$ cat src/rtl/quad_enc_gen.sv
// quad_enc_gen: quadrature A/B generator, the transmit side of a rotary-encoder link.
// Each left_i/right_i request is queued in a signed saturating pending counter and
// replayed as one Gray-coded detent (four phases of DWELL cycles each, rest level 11).
// Optional build macro: QUAD_ENC_GEN_BOUNCE_EN adds emulated contact bounce
// (new, old, new, old, then new) on the changing line at every phase entry.
module quad_enc_gen #(
  parameter int unsigned CLOCK_FREQ_MHZ = 100,
  parameter int unsigned DELAY_IN_US    = 55,
  parameter int unsigned PENDING_WIDTH  = 8
) (
  input  logic clk_i,
  input  logic rst_i,
  input  logic left_i,
  input  logic right_i,
  output logic a_o,
  output logic b_o,
  output logic busy_o,
  output logic overflow_o
);

  localparam int unsigned DWELL = CLOCK_FREQ_MHZ * DELAY_IN_US;
  localparam int unsigned CNT_W = $clog2(DWELL + 1);
  localparam int unsigned PW2   = PENDING_WIDTH + 2;
  localparam logic [CNT_W-1:0] RELOAD = CNT_W'(DWELL - 1);
  localparam logic signed [PW2-1:0] LIMIT = {3'b000, {(PENDING_WIDTH-1){1'b1}}};

  if (CLOCK_FREQ_MHZ < 1 || CLOCK_FREQ_MHZ > 655) begin : g_bad_clk
    $error("quad_enc_gen: CLOCK_FREQ_MHZ must be in 1..655");
  end
  if (DELAY_IN_US < 1) begin : g_bad_delay
    $error("quad_enc_gen: DELAY_IN_US must be >= 1");
  end
  if (PENDING_WIDTH < 2) begin : g_bad_pw
    $error("quad_enc_gen: PENDING_WIDTH must be >= 2");
  end
`ifdef QUAD_ENC_GEN_BOUNCE_EN
  if (DWELL < 5) begin : g_bad_bounce
    $error("quad_enc_gen: bounce emulation needs DWELL >= 5");
  end
  localparam logic [CNT_W-1:0] BOUNCE_1 = CNT_W'(DWELL - 2);
  localparam logic [CNT_W-1:0] BOUNCE_3 = CNT_W'(DWELL - 4);
`endif

  typedef enum logic [2:0] {S_IDLE, S_PH1, S_PH2, S_PH3, S_PH4} state_t;

  function automatic logic [1:0] phase_code(input state_t st, input logic cw);
    logic [1:0] c;
    c = 2'b11;
    case (st)
      S_PH1:   c = cw ? 2'b01 : 2'b10;
      S_PH2:   c = 2'b00;
      S_PH3:   c = cw ? 2'b10 : 2'b01;
      default: c = 2'b11;
    endcase
    return c;
  endfunction

  state_t                    r_state;
  logic                      r_cw;
  logic [CNT_W-1:0]          r_cnt;
  logic [1:0]                r_ab;
  logic                      r_busy;
  logic                      r_ovf;
  logic signed [PENDING_WIDTH-1:0] r_pend;
`ifdef QUAD_ENC_GEN_BOUNCE_EN
  logic [1:0]                r_tgt;
  logic [1:0]                r_old;
`endif

  logic                      w_start;
  logic                      w_start_cw;
  state_t                    w_next;
  logic [1:0]                w_entry_code;
  logic [CNT_W-1:0]          w_cnt_dec;
  logic signed [PW2-1:0]     w_inc;
  logic signed [PW2-1:0]     w_step;
  logic signed [PW2-1:0]     w_cur;
  logic signed [PW2-1:0]     w_kept;
  logic signed [PW2-1:0]     w_sum;
  logic                      w_ovf;

  assign w_start    = (r_state == S_IDLE) && (r_pend != '0);
  assign w_start_cw = ~r_pend[PENDING_WIDTH-1];
  assign w_cnt_dec  = r_cnt - 1'b1;

  // Phase successor and the A/B code driven on entry to the next phase
  always_comb begin
    w_next = S_IDLE;
    case (r_state)
      S_IDLE:  w_next = S_PH1;
      S_PH1:   w_next = S_PH2;
      S_PH2:   w_next = S_PH3;
      S_PH3:   w_next = S_PH4;
      default: w_next = S_IDLE;
    endcase
    w_entry_code = (r_state == S_IDLE) ? phase_code(S_PH1, w_start_cw)
                                       : phase_code(w_next, r_cw);
  end

  // Pending update: requests net out, a starting detent consumes one step;
  // on saturation only the consumption is applied and the request is dropped
  always_comb begin
    w_inc = '0;
    if (right_i && !left_i)      w_inc = PW2'(1);
    else if (left_i && !right_i) w_inc = '1;
    w_step = '0;
    if (w_start) w_step = w_start_cw ? PW2'(1) : '1;
    w_cur  = {{2{r_pend[PENDING_WIDTH-1]}}, r_pend};
    w_kept = w_cur - w_step;
    w_sum  = w_kept + w_inc;
    w_ovf  = (w_sum > LIMIT) || (w_sum < -LIMIT);
  end

  // Pending counter and registered overflow pulse
  always_ff @(posedge clk_i or posedge rst_i) begin
    if (rst_i) begin
      r_pend <= '0;
      r_ovf  <= 1'b0;
    end else begin
      r_pend <= w_ovf ? w_kept[PENDING_WIDTH-1:0] : w_sum[PENDING_WIDTH-1:0];
      r_ovf  <= w_ovf;
    end
  end

  // Detent FSM: phase sequencing, dwell timing and registered A/B/busy outputs
  always_ff @(posedge clk_i or posedge rst_i) begin
    if (rst_i) begin
      r_state <= S_IDLE;
      r_cw    <= 1'b0;
      r_cnt   <= '0;
      r_ab    <= 2'b11;
      r_busy  <= 1'b0;
`ifdef QUAD_ENC_GEN_BOUNCE_EN
      r_tgt   <= 2'b11;
      r_old   <= 2'b11;
`endif
    end else begin
      case (r_state)
        S_IDLE: begin
          if (w_start) begin
            r_state <= S_PH1;
            r_cw    <= w_start_cw;
            r_cnt   <= RELOAD;
            r_busy  <= 1'b1;
            r_ab    <= w_entry_code;
`ifdef QUAD_ENC_GEN_BOUNCE_EN
            r_tgt   <= w_entry_code;
            r_old   <= r_tgt;
`endif
          end
        end
        default: begin
          if (r_cnt == '0) begin
            r_state <= w_next;
            if (r_state == S_PH4) begin
              r_busy <= 1'b0;
            end else begin
              r_cnt <= RELOAD;
              r_ab  <= w_entry_code;
`ifdef QUAD_ENC_GEN_BOUNCE_EN
              r_tgt <= w_entry_code;
              r_old <= r_tgt;
`endif
            end
          end else begin
            r_cnt <= w_cnt_dec;
`ifdef QUAD_ENC_GEN_BOUNCE_EN
            // second and fourth cycle of a phase fall back to the previous code
            r_ab  <= (w_cnt_dec == BOUNCE_1 || w_cnt_dec == BOUNCE_3) ? r_old : r_tgt;
`endif
          end
        end
      endcase
    end
  end

  assign a_o        = r_ab[1];
  assign b_o        = r_ab[0];
  assign busy_o     = r_busy;
  assign overflow_o = r_ovf;

endmodule
$ cat config.mk
export PLATFORM = asap7
export DESIGN_NAME = quad_enc_gen
export DESIGN_NICKNAME = d
export VERILOG_FILES = /design/src/rtl/quad_enc_gen.sv
export SDC_FILE = /design/constraint.sdc
export NUM_CORES = 1
export LEC_CHECK = 0
export ABC_AREA = 1
export BUFFER_PORTS_ARGS = -buffer_cell BUFx4_ASAP7_75t_R
export CAP_MARGIN = 20
export CORE_UTILIZATION = 32
export CORNER = WC
export DETAILED_ROUTE_END_ITERATION = 16
export GPL_TIMING_DRIVEN = 0
export SLEW_MARGIN = 20
export SYNTH_ARGS = -nofsm -noshare
export SYNTH_HDL_FRONTEND = slang
export SYNTH_SLANG_ARGS = --single-unit
$ cat constraint.sdc
# times in ps, capacitances in fF
create_clock -name clk_i -period 1867 [get_ports clk_i]
set_input_delay 186.7 -clock clk_i [delete_from_list [all_inputs] [get_ports clk_i]]
set_output_delay 186.7 -clock clk_i [all_outputs]
set_load 2 [all_outputs]
# Word level (Yosys, flattened, before mapping)
# Index checks and enable logic that the tools add are counted.
# totals
reg_bits,29
wordCells,65
output_inout_bits,4
input_bits,4
# classes
n_eq_ne,10
add_sub_neg,3
bitwise,1
n_reduce_logical,16
n_mux,26
n_lt_le_gt_ge,2
# ops
operator,n
$mux W13,4
$mux W10,4
$mux W2,8
$logic_not A13 Y1,1
$sub A13 B1 Y13 const B,1
$eq A3 B2 Y1 const B,4
$pmux W3 S4,1
$add A10 B10 Y10,1
$gt A10 B8 Y1 const B,1
$lt A10 B8 Y1 const B,1
$sub A8 B10 Y10,1
$mux W3,3
$mux W8,1
$reduce_bool A8 Y1,1
$eq A3 B1 Y1 const B,2
$pmux W2 S3,1
$reduce_and A2 Y1,3
$reduce_and A3 Y1,2
$mux W1,4
$ne A2 B2 Y1 const B,2
$reduce_bool A2 Y1,2
$eq A3 B3 Y1 const B,1
$logic_and A1 B1 Y1,3
$logic_not A3 Y1,1
other kinds (4),5

# Logic depth before layout (Yosys ltp)
# Gate-level depths: netlist of run 1.
# depth
ltp_word,8
ltp_mapped,23
depth_no_buf,22

# Worst setup path after synthesis of run 1
# OpenSTA, ideal clock, no wires.
# synth_timing
path_kind,reg-to-reg
start,register r_state[0]
end,register r_pend[0]
period_less_slack_ps,941.2
setup_slack_ps,925.8
path_buffers,0
setup_ps,36.2
arrival_time_ps,905.0
required_ps,1830.8
stages_incl_launch_ff,18
cell_sequence,DFFASRHQNx1 -> NAND3x2 -> AOI21x1 -> NAND2x2 -> FAx1 -> FAx1 -> INVx1 -> AOI21x1 -> INVx1 -> AOI21x1 -> FAx1 -> AOI21x1 -> AOI21x1 -> FAx1 -> AND2x2 -> INVx1 -> NAND3x1 -> NAND2x1
# synth_between
elab_chain_len,8
elab_cells_between_ends,9
cone_classes,2 x add/sub; 2 x order compare; 2 x mux; 3 x reduce/logical
# synth_rtl
item,line_no,text
from (decl),58,state_t r_state;
from (signal assigned),154,r_state <= w_next;
$logic_not A3 Y1 (*),82,assign w_start = (r_state == S_IDLE) && (r_pend != '0);
$logic_and A1 B1 Y1 (*),82,
$mux W10 (*),107,if (w_start) w_step = w_start_cw ? PW2'(1) : '1;
$sub A8 B10 Y10 (*),109,w_kept = w_cur - w_step;
$add A10 B10 Y10,110,w_sum = w_kept + w_inc;
$gt A10 B8 Y1 or $lt A10 B8 Y1 (tied branches),111,w_ovf = (w_sum > LIMIT) || (w_sum < -LIMIT);
$logic_or A1 B1 Y1,111,
$mux W8 (*),120,r_pend <= w_ovf ? w_kept[PENDING_WIDTH-1:0] : w_sum[PENDING_WIDTH-1:0];
to (signal assigned),120,
to (decl),64,logic signed [PENDING_WIDTH-1:0] r_pend;
# Mark *: on every way between the ends. The rest lies on a longest branch, timed or not.
# A chain may end at the register's enable or synchronous reset.

# Worst setup path after layout of run 1
# Same ends and word-level chain as after synthesis.

==> results of run 1 <==
## cells by family after synthesis
family                     Yosys count  synth area share [%]
AOI/OAI and AO/OA                   79                  25.8
xor gates and xnor gates            20                  9.29
and+or+nand+nor                     77                  22.4
DFF                                 29                  31.7
adders and majority gates            5                  2.94
buffers and inverters               54                  7.78
other                                1                 0.126
## cell usage after synthesis, drive strengths merged
| library cell | count |
|---|---|
| INV | 50 |
| DFFASRHQN | 29 |
| NAND2 | 26 |
| NOR2 | 26 |
| AOI21 | 25 |
| OAI21 | 19 |
| XOR2 | 17 |
| AO21 | 14 |
| AND2 | 8 |
| OA21 | 8 |
| AND3 | 7 |
| AOI22 | 5 |
| FA | 5 |
| BUF | 4 |
| AO22 | 3 |
| NAND3 | 3 |
| NOR3 | 3 |
| OR3 | 3 |
| XNOR2 | 3 |
| AO32 | 2 |
| AO221 | 1 |
| OA211 | 1 |
| OAI22 | 1 |
| OR2 | 1 |
| TIEHI | 1 |
## registers in the layout, indices dropped and copies added (netlist names)
signal,count
r_cnt,13
r_pend,8
r_state,3
r_ab,2
busy_o,1
overflow_o,1
r_cw,1
## through the flow
stage / cells / setup slack (ps) / instance area [sq um] / util [%] / hold slack [ps]
floorplan: 293 / 926 / 35.9 / - / 88.8
global placement: 376 / 838 / 38.8 / 36.5 / 93.0
detailed placement: 378 / 829 / 39.1 / 36.8 / 94.0
CTS: 385 / 818 / 39.8 / 37.4 / 93.2
global route: 385 / 776 / 39.8 / 37.4 / 95.5
finish: 385 / 825 / 39.8 / 37.4 / 93.5
## layout make-up
cell class	instances	area [sq um]	area share, %
multi-input cells	181	21.0	52.7
plain buffers	4	0.423	1.06
well taps	76	2.22	5.57
tie cells	29	1.27	3.19
inverters	50	2.29	5.76
flip-flops and latches	29	11.0	27.6
clock buffers	7	0.612	1.54
repair buffers	9	1.01	2.53
## final timing paths
kind	slack, ps	depth (start not counted)	to	from
worst max-delay path	825	17	r_pend[0]	r_state[0]
min in group asynchronous	130	2	r_cnt[5]	rst_i
worst min register to register	93	1	r_cnt[11]	r_cnt[11]
worst min-delay path	93	1	r_cnt[11]	r_cnt[11]
worst max register to register	825	17	r_pend[0]	r_state[0]
max in group asynchronous	1629	4	r_pend[5]	rst_i
## routing by layer
layer  track usage, %  wire length (microns)  up-vias
M1                  -                      -      895
M6                  0                      0        0
M5               1.14                      8        0
M4               1.11                     21        8
M2               10.6                    230     1213
M7                  0                      0        -
M3               9.51                    271       51
==> out/qor.csv, run 1 <==
stage;metric;value;unit
run_status;status;completed;
setup_path;CP arrival;1085;ps
yosys;Yosys Warn Count;1;
setup_path;CP Cell Sequence;NAND3x2 > AOI21x1 > NAND2x2 > FAx1 > FAx1 > INVx1 > AOI21x1 > INVx1 > AOI21x1 > FAx1 > AOI21x1 > AOI21x1 > FAx1 > AND2x2 > INVx1 > NAND3x1 > NAND2x1;
global_routing;number of global-route vias before repair;2154;
setup_path;most frequent CP cell;AOI21x1;
sta;Worst Clk Skew;6.23;ps
die;Core Box Area;106;sq um
setup_path;crit start category;register;
yosys;Yosys cell types;34;
drt;vias;2167;
yosys;Post-Synthesis Cells;265;
placed_design;HPWL after DPL;452;microns
finish;nets@finish;318;
yosys;Synth area leader;DFFASRHQNx1;
drt;1st-pass router iterations;3;
drt;via/cell ratio;5.63;
setup_path;CP max stage cell;DFFASRHQNx1;
die;Die Span X;12.4;microns
global_routing;largest net degree at the start of global routing;15;
setup_path;crit-path max FO;7;
yosys;synth top area cells;DFFASRHQNx1, AOI21x1, XOR2x2;
sta;Worst Tran Pin Value;157;ps
die;Initial Utilization;32.6;%
clocking;H-tree Lvls;2;
setup_path;cell family with most CP delay;adder cells;
die;Row Count;38;
clocking;hold_buf cts;0;
sta;Final Max Tran Viols;0;
clocking;Root Buffer;BUFx2;
placed_design;IO buf count;7;
yosys;Synth top area share;31.7;%
clocking;Clk Latency, worst-skew pair;72;ps
die;Die ar.;154;sq um
drt;DRC violations left;0;
sta;fmax;959;MHz
finish;# diodes;0;
worst_hold_path;HP Class;reg -> reg;
clocking;Clk pin slew, worst setup/hold paths;41;ps
clocking;total clock sinks;29;
finish;most frequent cells in the layout;INVx1, DFFASRHQNx1, TIEHIx1;
clocking;CTS tree;built;
global_routing;total track usage;4.60;%
global_routing;grt total ovfl;0;
sta;crit share post-route;55.8;%
clocking;Post-CTS Setup Repair Bufs;0;
setup_path;Buf/Inv on CP;3;
drt;Routed WL;531;microns
setup_path;CP max stage delay;141;ps
setup_path;crit path kind;reg -> reg;
setup_path;Worst Setup End Kind;register;
sta;Slew headroom;51.0;%
placed_design;Placer Congestion;0.529;
drt;antenna-violating nets left;0;
die;Ports;8;
yosys;Seq/Total Area, Yosys;31.7;%
yosys;Synth Area per Inst;0.131;sq um
global_routing;first-pass GRT wire length;932;microns
drt;routed len/inst;1.38;microns
drt;Iter 0 DRT Violations;37;
yosys;FF+latch count, synth;29;
finish;share of post-route cells with drive strength above 1;23.3;%
finish;commonest non-fill, non-tap cell in the layout;INVx1;
finish;synthesis-to-finish area growth;14.6;%
finish;FILL cells;550;
sta;Sum Neg Setup Slack;0;ps
clocking;CTS Buffer Depth;2;
sta;RSZ-0062 raised after global routing;no;
flow_run;max-cap viol count;0;
yosys;Mapped Area;34.7;sq um
die;Die Y;12.4;microns
sta;fin crit period;1042;ps
setup_path;required time worst endpoint;1909;ps
sta;Final setup violation count;0;
sta;Hold Vio Cnt, Final;0;
clocking;clock buffer count from CTS;5;
clocking;post-CTS sizing;0;
Power of run 1 is left out: the tool's default activity adds up to more than one toggle a clock period on the data nets, which glitch-free logic cannot reach.
==> run 2: changes to the inputs <==
- clock period: 1867 -> 835 ps (I/O delays scaled with it)
==> run 2 against run 1 <==
The run now ends with setup timing unresolved. Design area is 7.6% higher. Register-to-register slack worse by 860 ps. Maximum frequency is 20% higher. Utilization is 2.8 points higher. Via count is 11% higher. Critical path type unchanged. Critical endpoint unchanged.
==> out/qor.csv, run 2 (synthesized netlist as in run 1, its figures left out) <==
stage;metric;value;unit
run_status;status;complete, but fails checks;
run_status;failing checks;setup timing;
setup_path;R2R setup slack;-37;ps
finish;commonest non-fill, non-tap cell in the layout;INVx1;
setup_path;WP depth;22;
setup_path;Buf/Inv on CP;5;
sta;Final Max Tran Viols;0;
clocking;hold_buf cts;0;
die;Die Y;12.4;microns
finish;FILL cells;537;
die;Initial Utilization;32.6;%
drt;routed len/inst;1.36;microns
sta;fin crit period;872;ps
drt;vias;2412;
finish;# diodes;0;
global_routing;total track usage;4.92;%
die;Ports;8;
setup_path;crit start category;register;
setup_path;CP Cell Sequence;BUFx3 > NAND2x2 > NOR2x1 > AOI21x1 > NAND2x2 > FAx1 > FAx1 > INVx1 > OAI21x1 > INVx1 > AOI21x1 > FAx1 > INVx1 > OR3x1 > NOR2x1 > AND2x2 > OAI21x1 > INVx1 > OAI21x1 > AOI21x1 > OAI21x1 > NAND2x1;
placed_design;HPWL after DPL;445;microns
clocking;clock buffer count from CTS;5;
clocking;Root Buffer;BUFx2;
die;Core Box Area;106;sq um
setup_path;reg2reg end;r_pend[0];
die;Die Span X;12.4;microns
sta;Slew headroom;49.9;%
clocking;H-tree Lvls;2;
setup_path;crit path kind;reg -> reg;
sta;Final setup violation count;8;
setup_path;worst setup path end;r_pend[0];
clocking;total clock sinks;29;
setup_path;R2R depth;22;
setup_path;required time worst endpoint;889;ps
setup_path;Worst Setup End Kind;register;
sta;Worst Clk Skew;7.95;ps
finish;most frequent cells in the layout;INVx1, BUFx2, DFFASRHQNx1, TIEHIx1, AOI21x1;
worst_hold_path;HP Class;in -> async;
setup_path;crit-path max FO;3;
global_routing;first-pass GRT wire length;987;microns
setup_path;CP max stage cell;FAx1;
clocking;CTS tree;built;
drt;1st-pass router iterations;2;
placed_design;IO buf count;7;
finish;share of post-route cells with drive strength above 1;32.2;%
setup_path;Critical path origin;r_pend[2];
drt;DRC violations left;0;
sta;Worst Tran Pin Value;160;ps
sta;crit share post-route;104;%
drt;Routed WL;572;microns
sta;Final Worst Setup Slack;-37.1;ps
setup_path;cell family with most CP delay;adder cells;
finish;max FFs per register;13;
sta;Sum Neg Setup Slack;-239;ps
drt;via/cell ratio;5.73;
die;Die ar.;154;sq um
sta;fmax;1150;MHz
clocking;Clk pin slew, worst setup/hold paths;46;ps
setup_path;FF-to-FF Start;r_pend[2];
global_routing;grt total ovfl;0;
finish;top flop regs;r_cnt x13, r_pend x8, r_state x3;
finish;synthesis-to-finish area growth;23.3;%
clocking;CTS Buffer Depth;2;
drt;antenna-violating nets left;0;
finish;Biggest register;r_cnt;
setup_path;CP max stage delay;111;ps
clocking;Clk Latency, worst-skew pair;76;ps
drt;Iter 0 DRT Violations;45;
sta;RSZ-0062 raised after global routing;yes;
global_routing;largest net degree at the start of global routing;16;
finish;nets@finish;353;
placed_design;Placer Congestion;0.523;
flow_run;max-cap viol count;0;
global_routing;number of global-route vias before repair;2292;
setup_path;CP arrival;926;ps
sta;Hold Vio Cnt, Final;0;
die;Row Count;38;
sta;WHS;30.6;ps
[run 2: worst min-delay path by stage]
stage	endpoint	slack, ps	cells after the start
final	overflow_o	31	2
after global routing	overflow_o	25	2
after CTS	overflow_o	29	2
after detailed placement	r_cnt[11]	94	1
after global placement	r_cnt[11]	92	1
after floorplan	r_cnt[11]	89	1
[run 2: layout make-up]
type                    instances  area (sq um)  share of cell area [%]
tie cells                      29          1.27                    2.97
plain buffers                   3         0.306                   0.716
flip-flops and latches         29          11.0                    25.7
clock buffers                   7         0.773                    1.81
inverters                      50          2.32                    5.42
multi-input cells             181          21.1                    49.3
clock inverters                 1        0.0875                   0.204
well taps                      76          2.22                    5.18
repair buffers                 45          3.75                    8.76
[run 2: metrics by stage]
stage               util (%)  worst slack, ps  instance area (sq um)  instances
finish                  40.2            -37.1                   42.8        421
global route            40.2            -80.3                   42.8        421
CTS                     40.0            -35.5                   42.5        418
detailed placement      36.7             -181                   39.1        377
global placement        36.5             -175                   38.9        376
floorplan                  -            -94.6                   35.9        293
[run 2: layer usage]
metal / wire, microns / track usage [%] / vias up
M1: - / - / 966
M2: 220 / 10.8 / 1365
M3: 311 / 10.4 / 71
M4: 28 / 1.11 / 10
M5: 11 / 1.50 / 0
M6: 0 / 0 / 0
M7: 0 / 0 / -
[run 2: what timing repair did]
action | CTS | global route
pin swaps | 21 | 3
setup buffers | 34 | 3
resized for setup | 4 | 1
gates cloned | 0 | 0
endpoints found under the setup margin | 9 | 8
Power of run 2 is left out for the same reason.
==> run 3: changes to the inputs <==
- CELL_PAD_IN_SITES_DETAIL_PLACEMENT: unset -> 2
- CELL_PAD_IN_SITES_GLOBAL_PLACEMENT: unset -> 2
- MAX_ROUTING_LAYER: unset -> M5
- PLACE_DENSITY_LB_ADDON: unset -> 0.1
==> run 3 against run 2 <==
The flow still finishes with violations (setup timing). Design area up 2.3%. Non-clock buffer count up 8. First-iteration DRC count up 56%. Register-to-register slack worse by 16 ps. Critical path type unchanged. Highest routed layer unchanged.
==> out/qor.csv, run 3 (synthesized netlist as in run 1, its figures left out) <==
stage;metric;value;unit
finish;FILL cells;686;
sta;Worst Clk Skew;6.76;ps
finish;most frequent cells in the layout;INVx1, BUFx2, DFFASRHQNx1, TIEHIx1, AOI21x1;
placed_design;IO buf count;7;
flow_run;max-cap viol count;0;
setup_path;crit path kind;reg -> reg;
setup_path;crit start category;register;
setup_path;CP max stage delay;102;ps
die;Core Box Area;106;sq um
finish;area of the multi-input gates;21.0;sq um
setup_path;required time worst endpoint;886;ps
setup_path;Worst Setup End Kind;register;
setup_path;FF-to-FF Start;r_state[2];
sta;RSZ-0062 raised after global routing;yes;
finish;nets@finish;361;
setup_path;R2R depth;22;
sta;fmax;1130;MHz
global_routing;total track usage;7.84;%
die;Initial Utilization;32.6;%
drt;Routed WL;708;microns
setup_path;cell family with most CP delay;adder cells;
die;Die Span X;12.4;microns
die;Die Y;12.4;microns
sta;Slew headroom;49.0;%
finish;commonest non-fill, non-tap cell in the layout;INVx1;
run_status;status;complete, but fails checks;
clocking;Root Buffer;BUFx2;
worst_hold_path;HP Class;in -> async;
sta;Final setup violation count;8;
clocking;Clk pin slew, worst setup/hold paths;46;ps
clocking;CTS tree;built;
clocking;Clk Latency, worst-skew pair;77;ps
drt;DRC violations left;0;
global_routing;first-pass GRT wire length;1.17;mm
drt;1st-pass router iterations;3;
placed_design;HPWL after DPL;545;microns
drt;vias;2411;
setup_path;worst setup path end;r_pend[0];
drt;via/cell ratio;5.62;
sta;Final Worst Setup Slack;-53.3;ps
drt;antenna-violating nets left;0;
die;Row Count;38;
finish;max FFs per register;13;
sta;crit share post-route;106;%
clocking;clock buffer count from CTS;5;
finish;# diodes;0;
placed_design;pre-CTS setup slack;-189;ps
clocking;total clock sinks;29;
global_routing;number of global-route vias before repair;2402;
placed_design;Placer Congestion;0.525;
drt;routed len/inst;1.65;microns
global_routing;largest net degree at the start of global routing;16;
finish;synthesis-to-finish area growth;26.2;%
die;Ports;8;
clocking;hold_buf cts;0;
setup_path;WP depth;22;
setup_path;CP max stage cell;FAx1;
finish;Biggest register;r_cnt;
run_status;failing checks;setup timing;
sta;fin crit period;888;ps
setup_path;CP arrival;939;ps
global_routing;grt total ovfl;0;
drt;Iter 0 DRT Violations;70;
setup_path;Critical path origin;r_state[2];
setup_path;CP Cell Sequence;BUFx6f > BUFx4f > NAND3x2 > AOI21x1 > NAND2x2 > FAx1 > FAx1 > INVx1 > OAI21x1 > INVx1 > AOI21x1 > FAx1 > INVx1 > OR3x1 > NOR2x1 > AND2x2 > OAI21x1 > INVx1 > OAI21x1 > AOI21x1 > OAI21x1 > NAND2x1;
setup_path;Buf/Inv on CP;6;
die;Die ar.;154;sq um
sta;Hold Vio Cnt, Final;0;
finish;top flop regs;r_cnt x13, r_pend x8, r_state x3;
clocking;H-tree Lvls;2;
finish;FF+latch area;11.0;sq um
clocking;CTS Buffer Depth;2;
setup_path;crit-path max FO;3;
setup_path;R2R setup slack;-53;ps
setup_path;reg2reg end;r_pend[0];
sta;Worst Tran Pin Value;163;ps
sta;Final Max Tran Viols;0;
finish;share of post-route cells with drive strength above 1;33.4;%
-- run 3: cell count changes in the layout (fill, tap and decap cells not counted), sizes merged --
cell	previous run	this run
BUF	55	64
INV	51	50
-- run 3: what timing repair did --
item / CTS / global route
gates cloned: 0 / 0
setup endpoints to repair: 9 / 8
setup buffers: 36 / 7
pin swaps: 18 / 14
resized for setup: 6 / 3
-- run 3: final cells by class --
class	instances	area share [%]
plain buffers	4	1.17
clock buffers	8	1.93
inverters	50	5.30
multi-input cells	181	48.0
flip-flops and latches	29	25.1
well taps	76	5.06
tie cells	29	2.90
repair buffers	52	10.5
-- run 3: worst min-delay path by stage --
stage | from | endpoint | slack, ps | cells past startpoint
after global routing | rst_i | r_pend[7] | 9 | 2
after CTS | rst_i | overflow_o | 15 | 2
final | rst_i | overflow_o | 16 | 2
after floorplan | r_cnt[11] | r_cnt[11] | 89 | 1
after global placement | r_cnt[11] | r_cnt[11] | 92 | 1
after detailed placement | r_cnt[11] | r_cnt[11] | 92 | 1
-- run 3: routing by layer --
layer	share of wire, %	wire [microns]	vias to the layer above	GRT usage [%]
M6	0	0	0	-
M7	0	0	-	-
M4	2.8	20	6	1.55
M1	-	-	982	-
M5	0.99	7	0	0.925
M3	55	392	34	13.7
M2	41	289	1389	12.7
-- run 3: stage by stage --
| stage | cell area [sq um] | utilization [%] | std cells | setup TNS (ps) | hold WS (ps) |
|---|---|---|---|---|---|
| finish | 43.8 | 41.1 | 429 | -349 | 16.3 |
| floorplan | 35.9 | - | 293 | -630 | 88.8 |
| global placement | 38.9 | 36.5 | 376 | -1365 | 91.8 |
| CTS | 43.2 | 40.6 | 422 | -316 | 15.2 |
| global route | 43.8 | 41.1 | 429 | -724 | 8.91 |
| detailed placement | 39.2 | 36.9 | 378 | -1386 | 92.5 |
Power of run 3 is left out for the same reason.
